File: src/rtl/fft_frame_ctrl_if.sv
// Bundles the sample-in, core load/run/read and sample-out ports of the FFT frame controller.
// master = controller side, slave = source / core / sink side.
interface fft_frame_ctrl_if #(
  parameter int AW = 5,
  parameter int DW = 16
);
  logic                 in_valid;
  logic signed [DW-1:0] data_real_in;
  logic signed [DW-1:0] data_imag_in;
  logic                 in_ready;

  logic                 ld_en;
  logic        [AW-1:0] ld_addr;
  logic signed [DW-1:0] ld_real;
  logic signed [DW-1:0] ld_imag;

  logic                 core_start;
  logic                 core_done;

  logic        [AW-1:0] rd_addr;
  logic signed [DW-1:0] rd_real;
  logic signed [DW-1:0] rd_imag;

  logic signed [DW-1:0] data_real_out;
  logic signed [DW-1:0] data_imag_out;
  logic                 out_valid;
  logic                 out_ready;
  logic                 out_last;
  logic                 all_fft_done;
  logic                 timeout_err;
  logic           [7:0] frame_cnt;

  modport master (
    input  in_valid, data_real_in, data_imag_in,
    input  core_done, rd_real, rd_imag, out_ready,
    output in_ready, ld_en, ld_addr, ld_real, ld_imag, core_start,
    output rd_addr, data_real_out, data_imag_out, out_valid, out_last,
    output all_fft_done, timeout_err, frame_cnt
  );

  modport slave (
    output in_valid, data_real_in, data_imag_in,
    output core_done, rd_real, rd_imag, out_ready,
    input  in_ready, ld_en, ld_addr, ld_real, ld_imag, core_start,
    input  rd_addr, data_real_out, data_imag_out, out_valid, out_last,
    input  all_fft_done, timeout_err, frame_cnt
  );
endinterface

File: src/rtl/fft_frame_ctrl.sv
// Frame sequencer around an FFT core: load N_POINTS samples, start the core, stream results out.
// Accept->ld_en 1 cycle, last accept->core_start 2, core_done->out_valid 1; out_ready=0 freezes the output beat.
module fft_frame_ctrl #(
  parameter int N_POINTS = 32,
  parameter int AW       = 5,
  parameter int DW       = 16,
  parameter int TIMEOUT  = 1023
) (
  input logic              clk,
  input logic              reset,
  fft_frame_ctrl_if.master bus
);
  localparam int            WW       = $clog2(TIMEOUT + 1);
  localparam logic [AW-1:0] LAST_IDX = AW'(N_POINTS - 1);
  localparam logic [WW-1:0] WD_LAST  = WW'(TIMEOUT - 1);

  localparam logic [1:0] S_IDLE   = 2'd0;
  localparam logic [1:0] S_LOAD   = 2'd1;
  localparam logic [1:0] S_RUN    = 2'd2;
  localparam logic [1:0] S_UNLOAD = 2'd3;

  logic    [1:0] state;
  logic [AW-1:0] load_cnt;
  logic [AW-1:0] rd_cnt;
  logic [WW-1:0] wd_cnt;
  logic          err_q;
  logic    [7:0] frame_q;

  logic                 ld_en_q;
  logic        [AW-1:0] ld_addr_q;
  logic signed [DW-1:0] ld_real_q;
  logic signed [DW-1:0] ld_imag_q;
  logic                 start_q;
  logic                 done_q;

  logic accept;
  logic out_fire;

  // in_ready is gated by reset because IDLE would otherwise raise it while reset is held
  assign bus.in_ready      = ~reset & ((state == S_IDLE) | (state == S_LOAD));
  assign accept            = bus.in_valid & bus.in_ready;

  assign bus.out_valid     = (state == S_UNLOAD);
  assign bus.out_last      = bus.out_valid & (rd_cnt == LAST_IDX);
  assign out_fire          = bus.out_valid & bus.out_ready;

  assign bus.rd_addr       = rd_cnt;
  assign bus.data_real_out = bus.rd_real;
  assign bus.data_imag_out = bus.rd_imag;

  assign bus.ld_en         = ld_en_q;
  assign bus.ld_addr       = ld_addr_q;
  assign bus.ld_real       = ld_real_q;
  assign bus.ld_imag       = ld_imag_q;
  assign bus.core_start    = start_q;
  assign bus.all_fft_done  = done_q;
  assign bus.timeout_err   = err_q;
  assign bus.frame_cnt     = frame_q;

  always_ff @(posedge clk or posedge reset) begin
    if (reset) begin
      state    <= S_IDLE;
      load_cnt <= '0;
      rd_cnt   <= '0;
      wd_cnt   <= '0;
      err_q    <= 1'b0;
      frame_q  <= '0;
    end else begin
      case (state)
        S_IDLE: begin
          if (accept) begin
            load_cnt <= load_cnt + 1'b1;
            state    <= S_LOAD;
          end
        end
        S_LOAD: begin
          if (accept) begin
            if (load_cnt == LAST_IDX) begin
              load_cnt <= '0;
              wd_cnt   <= '0;
              state    <= S_RUN;
            end else begin
              load_cnt <= load_cnt + 1'b1;
            end
          end
        end
        S_RUN: begin
          wd_cnt <= wd_cnt + 1'b1;
          // done wins over a timeout landing on the same cycle
          if (bus.core_done) begin
            rd_cnt <= '0;
            state  <= S_UNLOAD;
          end else if (wd_cnt == WD_LAST) begin
            err_q <= 1'b1;
            state <= S_IDLE;
          end
        end
        S_UNLOAD: begin
          if (out_fire) begin
            rd_cnt <= rd_cnt + 1'b1;
            if (bus.out_last) begin
              frame_q <= frame_q + 8'd1;
              state   <= S_IDLE;
            end
          end
        end
        default: state <= S_IDLE;
      endcase
    end
  end

  always_ff @(posedge clk or posedge reset) begin
    if (reset) begin
      ld_en_q   <= 1'b0;
      ld_addr_q <= '0;
      ld_real_q <= '0;
      ld_imag_q <= '0;
      start_q   <= 1'b0;
      done_q    <= 1'b0;
    end else begin
      ld_en_q <= accept;
      if (accept) begin
        ld_addr_q <= load_cnt;
        ld_real_q <= bus.data_real_in;
        ld_imag_q <= bus.data_imag_in;
      end
      // start follows the final write; suppressed if the core already answered
      start_q <= (state == S_RUN) & ld_en_q & (ld_addr_q == LAST_IDX) & ~bus.core_done;
      done_q  <= out_fire & bus.out_last;
    end
  end
endmodule

File: src/flat_wrapper.sv
// flat-port wrapper written by rule: the top's interface ports become plain ports
module fft_frame_ctrl_flat 
#(
  parameter int N_POINTS = 32,
  parameter int AW       = 5,
  parameter int DW       = 16,
  parameter int TIMEOUT  = 1023
)
  (clk, reset, bus_in_valid, bus_data_real_in, bus_data_imag_in, bus_core_done, bus_rd_real, bus_rd_imag, bus_out_ready, bus_in_ready, bus_ld_en, bus_ld_addr, bus_ld_real, bus_ld_imag, bus_core_start, bus_rd_addr, bus_data_real_out, bus_data_imag_out, bus_out_valid, bus_out_last, bus_all_fft_done, bus_timeout_err, bus_frame_cnt);
  fft_frame_ctrl_if #(.AW(AW), .DW(DW)) bus_i ();
  input logic clk;
  input logic reset;
  input wire logic [$bits(bus_i.in_valid)-1:0] bus_in_valid;
  input wire logic [$bits(bus_i.data_real_in)-1:0] bus_data_real_in;
  input wire logic [$bits(bus_i.data_imag_in)-1:0] bus_data_imag_in;
  input wire logic [$bits(bus_i.core_done)-1:0] bus_core_done;
  input wire logic [$bits(bus_i.rd_real)-1:0] bus_rd_real;
  input wire logic [$bits(bus_i.rd_imag)-1:0] bus_rd_imag;
  input wire logic [$bits(bus_i.out_ready)-1:0] bus_out_ready;
  output wire logic [$bits(bus_i.in_ready)-1:0] bus_in_ready;
  output wire logic [$bits(bus_i.ld_en)-1:0] bus_ld_en;
  output wire logic [$bits(bus_i.ld_addr)-1:0] bus_ld_addr;
  output wire logic [$bits(bus_i.ld_real)-1:0] bus_ld_real;
  output wire logic [$bits(bus_i.ld_imag)-1:0] bus_ld_imag;
  output wire logic [$bits(bus_i.core_start)-1:0] bus_core_start;
  output wire logic [$bits(bus_i.rd_addr)-1:0] bus_rd_addr;
  output wire logic [$bits(bus_i.data_real_out)-1:0] bus_data_real_out;
  output wire logic [$bits(bus_i.data_imag_out)-1:0] bus_data_imag_out;
  output wire logic [$bits(bus_i.out_valid)-1:0] bus_out_valid;
  output wire logic [$bits(bus_i.out_last)-1:0] bus_out_last;
  output wire logic [$bits(bus_i.all_fft_done)-1:0] bus_all_fft_done;
  output wire logic [$bits(bus_i.timeout_err)-1:0] bus_timeout_err;
  output wire logic [$bits(bus_i.frame_cnt)-1:0] bus_frame_cnt;
  assign bus_i.in_valid = bus_in_valid;
  assign bus_i.data_real_in = bus_data_real_in;
  assign bus_i.data_imag_in = bus_data_imag_in;
  assign bus_i.core_done = bus_core_done;
  assign bus_i.rd_real = bus_rd_real;
  assign bus_i.rd_imag = bus_rd_imag;
  assign bus_i.out_ready = bus_out_ready;
  assign bus_in_ready = bus_i.in_ready;
  assign bus_ld_en = bus_i.ld_en;
  assign bus_ld_addr = bus_i.ld_addr;
  assign bus_ld_real = bus_i.ld_real;
  assign bus_ld_imag = bus_i.ld_imag;
  assign bus_core_start = bus_i.core_start;
  assign bus_rd_addr = bus_i.rd_addr;
  assign bus_data_real_out = bus_i.data_real_out;
  assign bus_data_imag_out = bus_i.data_imag_out;
  assign bus_out_valid = bus_i.out_valid;
  assign bus_out_last = bus_i.out_last;
  assign bus_all_fft_done = bus_i.all_fft_done;
  assign bus_timeout_err = bus_i.timeout_err;
  assign bus_frame_cnt = bus_i.frame_cnt;
  fft_frame_ctrl #(.N_POINTS(N_POINTS), .AW(AW), .DW(DW), .TIMEOUT(TIMEOUT)) u_core (.clk(clk), .reset(reset), .bus(bus_i));
endmodule
File: config.mk
export PLATFORM = ihp-sg13g2
export DESIGN_NAME = fft_frame_ctrl_flat
export DESIGN_NICKNAME = d
export VERILOG_FILES = /design/src/rtl/fft_frame_ctrl_if.sv /design/src/rtl/fft_frame_ctrl.sv /design/src/flat_wrapper.sv
export SDC_FILE = /design/constraint.sdc
export NUM_CORES = 1
export LEC_CHECK = 0
export BUFFER_PORTS_ARGS = -buffer_cell sg13g2_buf_2
export CORE_MARGIN = 20
export CORE_UTILIZATION = 49
export CTS_CLUSTER_DIAMETER = 120
export DETAILED_ROUTE_END_ITERATION = 16
export PLACE_DENSITY = 0.82
export SLEW_MARGIN = 20
export SYNTH_ARGS = -nofsm -noshare
export SYNTH_HDL_FRONTEND = slang
export SYNTH_SLANG_ARGS = --single-unit
File: constraint.sdc
create_clock -name clk -period 2.5 [get_ports clk]
set_input_delay 0.375 -clock clk [delete_from_list [all_inputs] [get_ports clk]]
set_output_delay 0.375 -clock clk [all_outputs]
set_load 0.005 [all_outputs]
==> results of run 1 <==
flip-flops by register name, indices dropped and copies added (netlist names):
register                 flops
u_core.wd_cnt               10
u_core.bus.core_start        1
u_core.bus.all_fft_done      1
u_core.bus.frame_cnt         8
u_core.bus.ld_en             1
u_core.bus.timeout_err       1
u_core.state                 2
u_core.load_cnt              5
u_core.bus.ld_addr           5
u_core.bus.ld_real          16
u_core.bus.rd_addr           5
u_core.bus.ld_imag          16
final cells by class:
| cell class | count | area, um2 |
|---|---|---|
| fill | 621 | 4580 |
| sequential | 71 | 3480 |
| multi-input combinational | 161 | 2040 |
| timing repair buffer | 115 | 1000 |
| clock buffer | 17 | 392 |
| inverter | 15 | 85.3 |
| clock inverter | 9 | 49.0 |
placed cells by master, fill, tap and decap left out, drive strengths merged:
cell	count
nor4	4
xor2	3
nand3b	2
xnor2	12
nand4	6
a21oi	8
nor3	5
a21o	9
nand2b	2
nor2b	3
o21ai	6
a22oi	4
buf	132
nand3	11
nor2	6
nand2	20
inv	24
and2	6
and4	4
or2	2
dfrbpq	71
mux2	46
and3	2
per-stage QoR:
step / worst slack [ps] / instances / hold WS (ps) / instance area (um2)
after floorplan: 679 / 287 / 268 / 5970
after global placement: 895 / 362 / 268 / 6610
after detailed placement: 861 / 362 / 274 / 6610
after CTS: 1040 / 388 / 212 / 7050
after global routing: 936 / 388 / 198 / 7050
final: 1040 / 388 / 225 / 7050
worst max-delay path, stage by stage (launching register included):
cell and delay [ps]:
dfrbpq_1 230, or2_1 170, inv_2 60, nand2_2 150, inv_2 90, buf_1 200
buf_1 240, mux2_1 210
logic make-up after synthesis:
| group | Yosys count | share of synthesized area (%) |
|---|---|---|
| muxes | 46 | 14.0 |
| AOI/OAI and AO/OA | 27 | 4.77 |
| DFF | 71 | 58.3 |
| xor gates and xnor gates | 15 | 3.65 |
| buffers and inverters | 55 | 7.45 |
| and+or+nand+nor | 73 | 11.8 |
path summary, 6_finish.rpt:
check | startpoint | to | cells after the start
max | u_core.state[1] | u_core.bus.ld_imag[1] | 7
max in group asynchronous | reset | u_core.bus.ld_real[3] | 5
min in group asynchronous | reset | u_core.state[0] | 2
min reg2reg | u_core.bus.frame_cnt[7] | u_core.bus.frame_cnt[7] | 1
min | bus_core_done | u_core.bus.core_start | 2
max reg2reg | u_core.state[1] | u_core.bus.ld_imag[1] | 7
power by group through the flow:
stage | logic [mW] | registers (mW) | clock network, mW
floorplan | 0.275 | 1.95 | 0
global placement | 0.458 | 1.97 | 0
detailed placement | 0.471 | 1.97 | 0
CTS | 0.472 | 1.96 | 0.808
global route | 0.506 | 1.98 | 0.845
finish | 0.462 | 1.96 | 0.787
per-layer routing:
| metal | vias to the layer above | wire (um) |
|---|---|---|
| Metal1 | 1201 | - |
| Metal2 | 933 | 5630 |
| Metal3 | 35 | 4570 |
| Metal4 | 0 | 165 |
| Metal5 | - | 0 |
==> summary.md, run 1 <==
| Metric | Value |
|---|---|
| Status | finished with violations |
| Failing checks | fanout limit |
| Die width | 150 um |
| 1st-pass router iterations | 6 |
| I/O pin count | ~160 |
| Clock Pin Slew Worst Setup and Hold Paths | ~30 ps |
| Top_reg_cell synth | dfrbpq_1 |
| GRT Metal3 Usage | 10.4% |
| IO Port Bufs | between 90 and 100 |
| Fin nets | 450 |
| Power Internal | 2.60 mW |
| Largest net degree at the start of global routing | 17 |
| # setup viols final | 0 |
| Top-count cell post-synth | dfrbpq_1 |
| Share of layout cells above drive strength 1 | 30.4% |
| TAP cells | 0 |
| Total grt overflow | 0 |
| Yosys warns | 1 |
| Row Count | 28 |
| Relative max-transition margin | about 88% |
| Vias in the first global route | approximately 2400 |
| TritonCTS clock tree | built |
| Sw power | ~0.6 mW |
| Element type at the critical path end | flip-flop |
| Core area | 11600 um2 |
| Power consumption | 3.21 mW |
| Vias per inst | ~5.6 |
| Flops & latches, synth | just over 70 |
| Worst-Skew Late Latency | roughly 330 ps |
| Endpoints failing hold | 0 |
| Post-synth top cells | dfrbpq_1, mux2_1, buf_1 |
| Post-CTS sizing | 0 |
| All-Layer GR Usage | around 6.3% |
| Final worst path period share | slightly below 60% |
| CTS Buf Count | 17 |
| DRT Wirelength | just over 10000 um |
| Die area | 22600 um2 |
| Post-synth top area share | 58.3% |
| Global-route wire length before repair | approximately 16000 um |
| Worst Max-Slew Pin Slew | between 200 and 300 ps |
| Worst EP arrival | around 1700 ps |
| Maximum clock rate | ~0.7 GHz |
| Detail Placement HPWL | roughly 8300 um |
| Switching Share | 18.8% |
| CP max FO | 8 |
| Max-fanout violation count | 1 |
| Largest cells by area after synthesis | dfrbpq_1, mux2_1, buf_1 |
| Sink Count | 71 |
| Initial Util | about 51% |
| Critical Path Source Type | flip-flop |
| Die height | about 150 um |
| R2R Setup Slk | between 1000 and 1500 ps |
| Slew Viols, Final | 0 |
| Area added between synthesis and finish | 18.2% |
| Initial antenna violation count | 0 |
| Post-synth top area cell | dfrbpq_1 |
| Post-synthesis sequential area ratio | 58.3% |
| Post-Synthesis Cells | 287 |
| RSZ-0062 raised after global routing | no |
| Grt Metal2 use | 15.3% |
| Clock power share | 24.6% |
| Peak supply drop | 3.25 mV |
| H-tree levels | 4 |
| Seq pwr share | approximately three fifths |
| Cell Area, Synth | between 5000 and 6000 um2 |
| Critical path required time | between 2000 and 3000 ps |
| MaxCap Viol Count | 0 |
| HP Class | in2reg |
| Combinational share of power | 14.4% |
| Hold buffer count at CTS | 0 |
| DRC errors left | 0 |
| Post-CTS setup buffer count | 0 |
| Final setup skew | 4.21 ps |
| GP Congestion | ~0.55 |
| Diodes inserted | 0 |
| Post-route setup TNS | 0 ps |
| ANT nets after route | 0 |
| Per-cell routed wire length | around 27 um |
| PwrDens | roughly 450 nW/um2 |
| Syn Area/Cell | about 21 um2 |
| Number of distinct library cells after synthesis | 29 |
| CTS Root Cell | buf_4 |
| P_leak | about 330 nW |
| Final worst path period need | between 1000 and 1500 ps |
| GR peak layer | Metal2 |
| Final core utilization | between 60% and 70% |
| CP Class | reg2reg |
| Via count | about 2200 |
| Syn_nets | 356 |
| Worst-case clock buffer depth | 2 |
| Initial drt markers | 84 |
| GR Layer Usage Metal4 | less than 1% |
No activity file was read; power rests on OpenSTA's default activity.
==> run 2: changes to the inputs <==
--- a/config.mk
+++ b/config.mk
@@ -7,10 +7,10 @@
 export LEC_CHECK = 0
 export BUFFER_PORTS_ARGS = -buffer_cell sg13g2_buf_2
 export CORE_MARGIN = 20
-export CORE_UTILIZATION = 49
+export CORE_UTILIZATION = 44
 export CTS_CLUSTER_DIAMETER = 120
 export DETAILED_ROUTE_END_ITERATION = 16
-export PLACE_DENSITY = 0.82
+export PLACE_DENSITY = 0.78
 export SLEW_MARGIN = 20
 export SYNTH_ARGS = -nofsm -noshare
 export SYNTH_HDL_FRONTEND = slang
==> constraint.sdc (replaced) <==
create_clock -name clk -period 1.24 [get_ports clk]
set_input_delay 0.186 -clock clk [delete_from_list [all_inputs] [get_ports clk]]
set_output_delay 0.186 -clock clk [all_outputs]
set_load 0.005 [all_outputs]
==> run 2 against run 1 <==
Effect of this change: the flow still finishes with violations (fanout limit); sequential power grew 100%; critical path depth shrank 4; first-iteration DRC count grew 25%; via count grew 4.8%; non-clock buffer count grew 13; sequential cell count is the same; sequential share of layout area shrank 1.1 points; largest cell class unchanged; highest routed layer unchanged.
==> summary.md, run 2 (synthesized netlist as in run 1, its figures left out) <==
| Metric | Value |
|---|---|
| Initial antenna violation count | 0 |
| Sink Count | between 70 and 80 |
| Detail Placement HPWL | around 8300 um |
| Area added between synthesis and finish | 21.0% |
| PwrDens | approximately 900 nW/um2 |
| HP Class | in2reg |
| I/O pin count | about 160 |
| Worst path slowest cell | dfrbpq_1 |
| Seq pwr share | about 60% |
| Fin nets | 463 |
| Fill cell total of the finished layout | between 600 and 700 |
| Die width | 156 um |
| Initial drt markers | approximately 110 |
| Vias per inst | 5.67 |
| Finished Cell Area | 7220 um2 |
| RSZ-0062 raised after global routing | no |
| Sw power | around 1.2 mW |
| Share of layout cells above drive strength 1 | about a third |
| Diodes inserted | 0 |
| CTS Buf Count | 17 |
| Switching Share | between 10% and 20% |
| TritonCTS clock tree | built |
| Critical path required time | 1050 ps |
| Power Internal | ~5.3 mW |
| P_leak | between 400 and 500 nW |
| Relative max-transition margin | 86.9% |
| Commonest non-fill, non-tap cells in the layout | buf_2, dfrbpq_1, mux2_1 |
| Global-route wire length before repair | about 16000 um |
| Largest net degree at the start of global routing | 17 |
| DRC errors left | 0 |
| Place WS | around 92 ps |
| Placed Area | between 6000 and 7000 um2 |
| Maximum clock rate | 0.879 GHz |
| Most common cell after layout, fill and taps aside | buf_2 |
| # setup viols final | 0 |
| Crit path cell chain | nand2_1 -> nor4_1 -> buf_2 |
| All-Layer GR Usage | 5.98% |
| H-tree levels | 4 |
| CP max FO | 6 |
| Final worst path period share | 91.7% |
| Clock Pin Slew Worst Setup and Hold Paths | 30 ps |
| Worst EP arrival | around 950 ps |
| ANT nets after route | 0 |
| Worst-case clock buffer depth | 2 |
| TAP cells | 0 |
| IO Port Bufs | 93 |
| CP Class | reg2out |
| MaxCap Viol Count | 0 |
| Failing checks | fanout limit |
| 1st-pass router iterations | 4 |
| Row Count | 30 |
| Vias in the first global route | between 2000 and 3000 |
| DRT Wirelength | about 11000 um |
| Max-fanout violation count | 1 |
| Worst-Skew Late Latency | roughly 330 ps |
| Via count | about 2300 |
| Critical Path Max Stage Delay | between 200 and 250 ps |
| Clock power share | 24.8% |
| Status | finished with violations |
| Post-route setup TNS | 0 ps |
| Setup WS post-layout | ~100 ps |
| Combinational share of power | 14.8% |
| Initial Util | about 45% |
| Critical Path Source Type | flip-flop |
| Die height | 156 um |
| Slew Viols, Final | 0 |
| Die area | between 20000 and 25000 um2 |
| Final setup skew | 3.85 ps |
| Endpoints failing hold | 0 |
| CTS Root Cell | buf_4 |
| Element type at the critical path end | primary output |
| Total grt overflow | 0 |
| Post-CTS setup buffer count | 0 |
| Per-cell routed wire length | between 20 and 30 um |
| Peak supply drop | approximately 17 mV |
| GP Congestion | ~0.58 |
| Core area | ~13000 um2 |
| Worst Max-Slew Pin Slew | about 330 ps |
| Final worst path period need | around 1100 ps |
run 2: cell type report:
type	count	area (um2)	share of cell area, %
clock inverter	9	49.0	0.678
sequential	71	3480	48.2
inverter	15	87.1	1.21
timing repair buffer	128	1170	16.2
clock buffer	17	392	5.43
multi-input combinational	161	2040	28.3
run 2: power groups by stage:
stage / Clock (mW) / Sequential, mW / Combinational, mW
after global routing: 1.76 / 4.00 / 1.05
final: 1.62 / 3.94 / 0.965
after global placement: 0 / 3.96 / 0.958
after CTS: 1.66 / 3.95 / 0.979
after floorplan: 0 / 3.92 / 0.554
after detailed placement: 0 / 3.98 / 0.977
run 2: layer usage:
metal   track usage, %  routed length, um  part of all wire, %
Metal5               0                  0                    0
Metal4           0.152                102                 0.97
Metal3            10.9               5290                   50
Metal2            13.2               5120                   49
run 2: stage by stage:
| stage | power [mW] | hold slack [ps] | instances | util [%] |
|---|---|---|---|---|
| detailed placement | 4.95 | 272 | 372 | 51.1 |
| CTS | 6.59 | 21.6 | 398 | 54.4 |
| global route | 6.80 | 3.25 | 401 | 54.8 |
| global placement | 4.92 | 271 | 372 | 51.1 |
| finish | 6.52 | 38.4 | 401 | 54.8 |
| floorplan | 4.47 | 246 | 287 | - |
run 2: final timing paths:
kind	start	to	slack [ps]	depth (start not counted)
hold reg to reg	u_core.bus.frame_cnt[7]	u_core.bus.frame_cnt[7]	280	1
setup reg to reg	u_core.bus.rd_addr[0]	u_core.bus.frame_cnt[6]	120	4
hold / removal	bus_core_done	u_core.bus.core_start	40	2
min in group asynchronous	reset	u_core.load_cnt[4]	140	2
setup / recovery	u_core.bus.rd_addr[2]	bus_out_last	100	3
max in group asynchronous	reset	u_core.bus.frame_cnt[7]	730	4
run 2: worst max-delay path, delay by kind of cell (launching register included):
family                 cells  cell delay [ps]
flip-flops                 1              230
AND/OR/NAND/NOR            2              280
buffers and inverters      1              120
run 2: timing repair:
| item | 4_1_cts | 5_1_grt |
|---|---|---|
| endpoints found under the hold margin | 0 | 3 |
| hold buffers | 0 | 3 |
| setup endpoints to repair | 0 | 2 |
| gates resized for setup | 0 | 3 |
==> run 3: changes to the inputs <==
--- a/config.mk
+++ b/config.mk
@@ -11,6 +11,7 @@
 export CTS_CLUSTER_DIAMETER = 120
 export DETAILED_ROUTE_END_ITERATION = 16
 export PLACE_DENSITY = 0.78
+export SETUP_SLACK_MARGIN = 0.15
 export SLEW_MARGIN = 20
 export SYNTH_ARGS = -nofsm -noshare
 export SYNTH_HDL_FRONTEND = slang
==> run 3 against run 2 <==
Effect of this change: the run still ends with fanout limit unresolved; worst setup slack improved by 96 ps; first-iteration DRC count rose by 10%; final area rose by 2.8%; sequential share of layout area fell by 1.2 points; clock skew barely moved; global-route usage rose by 0.11 points; clock power barely moved.
==> summary.md, run 3 (synthesized netlist as in run 1, its figures left out) <==
| Metric | Value |
|---|---|
| Status | finished with violations |
| Failing checks | fanout limit |
| Clock Pin Slew Worst Setup and Hold Paths | about 30 ps |
| Worst path slowest cell | dfrbpq_2 |
| Diodes inserted | 0 |
| Area added between synthesis and finish | 24.4% |
| Final worst path period share | around 84% |
| I/O pin count | 158 |
| Largest net degree at the start of global routing | 17 |
| CTS Buf Count | 17 |
| Vias per inst | around 5.7 |
| Hold path start | bus_core_done |
| DRC errors left | 0 |
| Total grt overflow | 0 |
| Most common cell after layout, fill and taps aside | buf_2 |
| Worst Hold Slack | 37.6 ps |
| Via count | ~2400 |
| Final core utilization | a little under three fifths |
| Worst hold endpoint | u_core.bus.core_start |
| Worst EP arrival | about 850 ps |
| TritonCTS clock tree | built |
| Initial drt markers | 116 |
| Detail Placement HPWL | between 8000 and 9000 um |
| RSZ-0062 raised after global routing | yes |
| 1st-pass router iterations | 4 |
| CP Class | reg2out |
| H-tree levels | 4 |
| Maximum clock rate | slightly below 1 GHz |
| GP Congestion | a little under 0.6 |
| Initial antenna violation count | 0 |
| Bufs and invs on worst path | 1 |
| CTS Root Cell | buf_4 |
| Fin nets | roughly 480 |
| Worst hold path cell count | 2 |
| MaxCap Viol Count | 0 |
| Core area | approximately 13000 um2 |
| IO Port Bufs | between 90 and 100 |
| Origin of the critical flop-to-flop path | u_core.wd_cnt[1] |
| Critical path required time | roughly 1100 ps |
| Critical Path Source Type | flip-flop |
| Sink Count | just over 70 |
| All-Layer GR Usage | under 10% |
| Die height | roughly 160 um |
| Die width | around 160 um |
| CP top delay family | simple AND/OR/NAND/NOR gates |
| Max-fanout violation count | 1 |
| TAP cells | 0 |
| Worst-Skew Late Latency | about 330 ps |
| Endpoints failing hold | 0 |
| Post-route setup TNS | 0 ps |
| Share of layout cells above drive strength 1 | around 35% |
| Worst-case clock buffer depth | 2 |
| Worst Max-Slew Pin Slew | ~250 ps |
| Row Count | 30 |
| Final worst path period need | 1040 ps |
| Power consumption | 6.63 mW |
| Initial Util | 45.3% |
| P_leak | 420 nW |
| DRT Wirelength | roughly 11000 um |
| ANT nets after route | 0 |
| Critical Path Max Stage Delay | about 200 ps |
| Vias in the first global route | roughly 2600 |
| Final setup skew | about 4.1 ps |
| Commonest non-fill, non-tap cells in the layout | buf_2, dfrbpq_1, mux2_1 |
| PwrDens | 894 nW/um2 |
| Slew Viols, Final | 0 |
| Reg2Reg Depth | 5 |
| Element type at the critical path end | primary output |
| CP max FO | 3 |
| Die area | 24500 um2 |
| Per-cell routed wire length | roughly 26 um |
| Reg-to-Reg End | u_core.wd_cnt[7] |
| # setup viols final | 0 |
| Crit path cell chain | nand2_2 -> nor4_2 -> buf_2 |
| R2R Setup Slk | approximately 220 ps |
| Peak supply drop | just under 10 mV |
| HP Class | in2reg |
| Relative max-transition margin | approximately 90% |
| Global-route wire length before repair | about 17000 um |
## run 3: changes by cell type in the layout (fill, tap and decap cells not counted)
cell	previous run	this run
buf_1	23	32
dfrbpq_1	68	63
dfrbpq_2	3	8
buf_2	99	101
buf_4	3	5
buf_8	17	19
nand2_1	17	15
nand2_2	3	5
inv_1	21	20
inv_4	0	1
nor3_1	3	2
nor3_2	2	3
nor4_1	3	2
nor4_2	1	2
## run 3: worst reg2reg max path, delay by kind of cell (launching register included)
family	cells	stage delay, ps
compound gates	1	100
flops	1	230
buf+inv	1	130
mux	1	190
simple gates	2	260
## run 3: per-layer routing
metal   up-vias  track usage (%)  wire length, um
Metal5        -                0                0
Metal2     1075             13.5             5440
Metal1     1263                -                -
Metal3       30             11.0             5390
Metal4        0            0.152               91
## run 3: area by class of cell
class / count / area, um2
clock inverter: 9 / 49.0
inverter: 15 / 92.5
fill: 653 / 5750
sequential: 71 / 3490
clock buffer: 17 / 392
multi-input combinational: 161 / 2070
timing repair buffer: 143 / 1330
## run 3: repair_timing
action,4_1_cts,5_1_grt
setup buffers,1,14
hold endpoints to repair,0,3
pin swaps,1,2
endpoints found under the setup margin,29,37
resized for setup,6,15
hold buffers,0,3
## run 3: how the worst max path moves through the flow
stage	from	endpoint	slack [ps]	depth (start not counted)
final	u_core.bus.rd_addr[2]	bus_out_last	200	3
after global routing	u_core.bus.rd_addr[2]	bus_out_last	130	3
after CTS	u_core.bus.rd_addr[2]	bus_out_last	90	3
after detailed placement	reset	u_core.bus.ld_imag[15]	90	7
after global placement	bus_out_ready	u_core.bus.frame_cnt[1]	120	6
after floorplan	reset	u_core.bus.all_fft_done	230	1
## run 3: stage by stage
stage,std cells,worst slack [ps],area (um2)
2_1_floorplan,287,229,5970
3_3_place_gp,372,121,6730
3_5_place_dp,372,91.6,6730
4_1_cts,399,91.1,7220
5_1_grt,416,135,7420
6_report,416,199,7420
## run 3: report_power, final
group | internal, mW | total [mW] | switching, mW
clock | 0.993 | 1.63 | 0.633
combinational | 0.630 | 1.06 | 0.433
sequential | 3.71 | 3.94 | 0.231
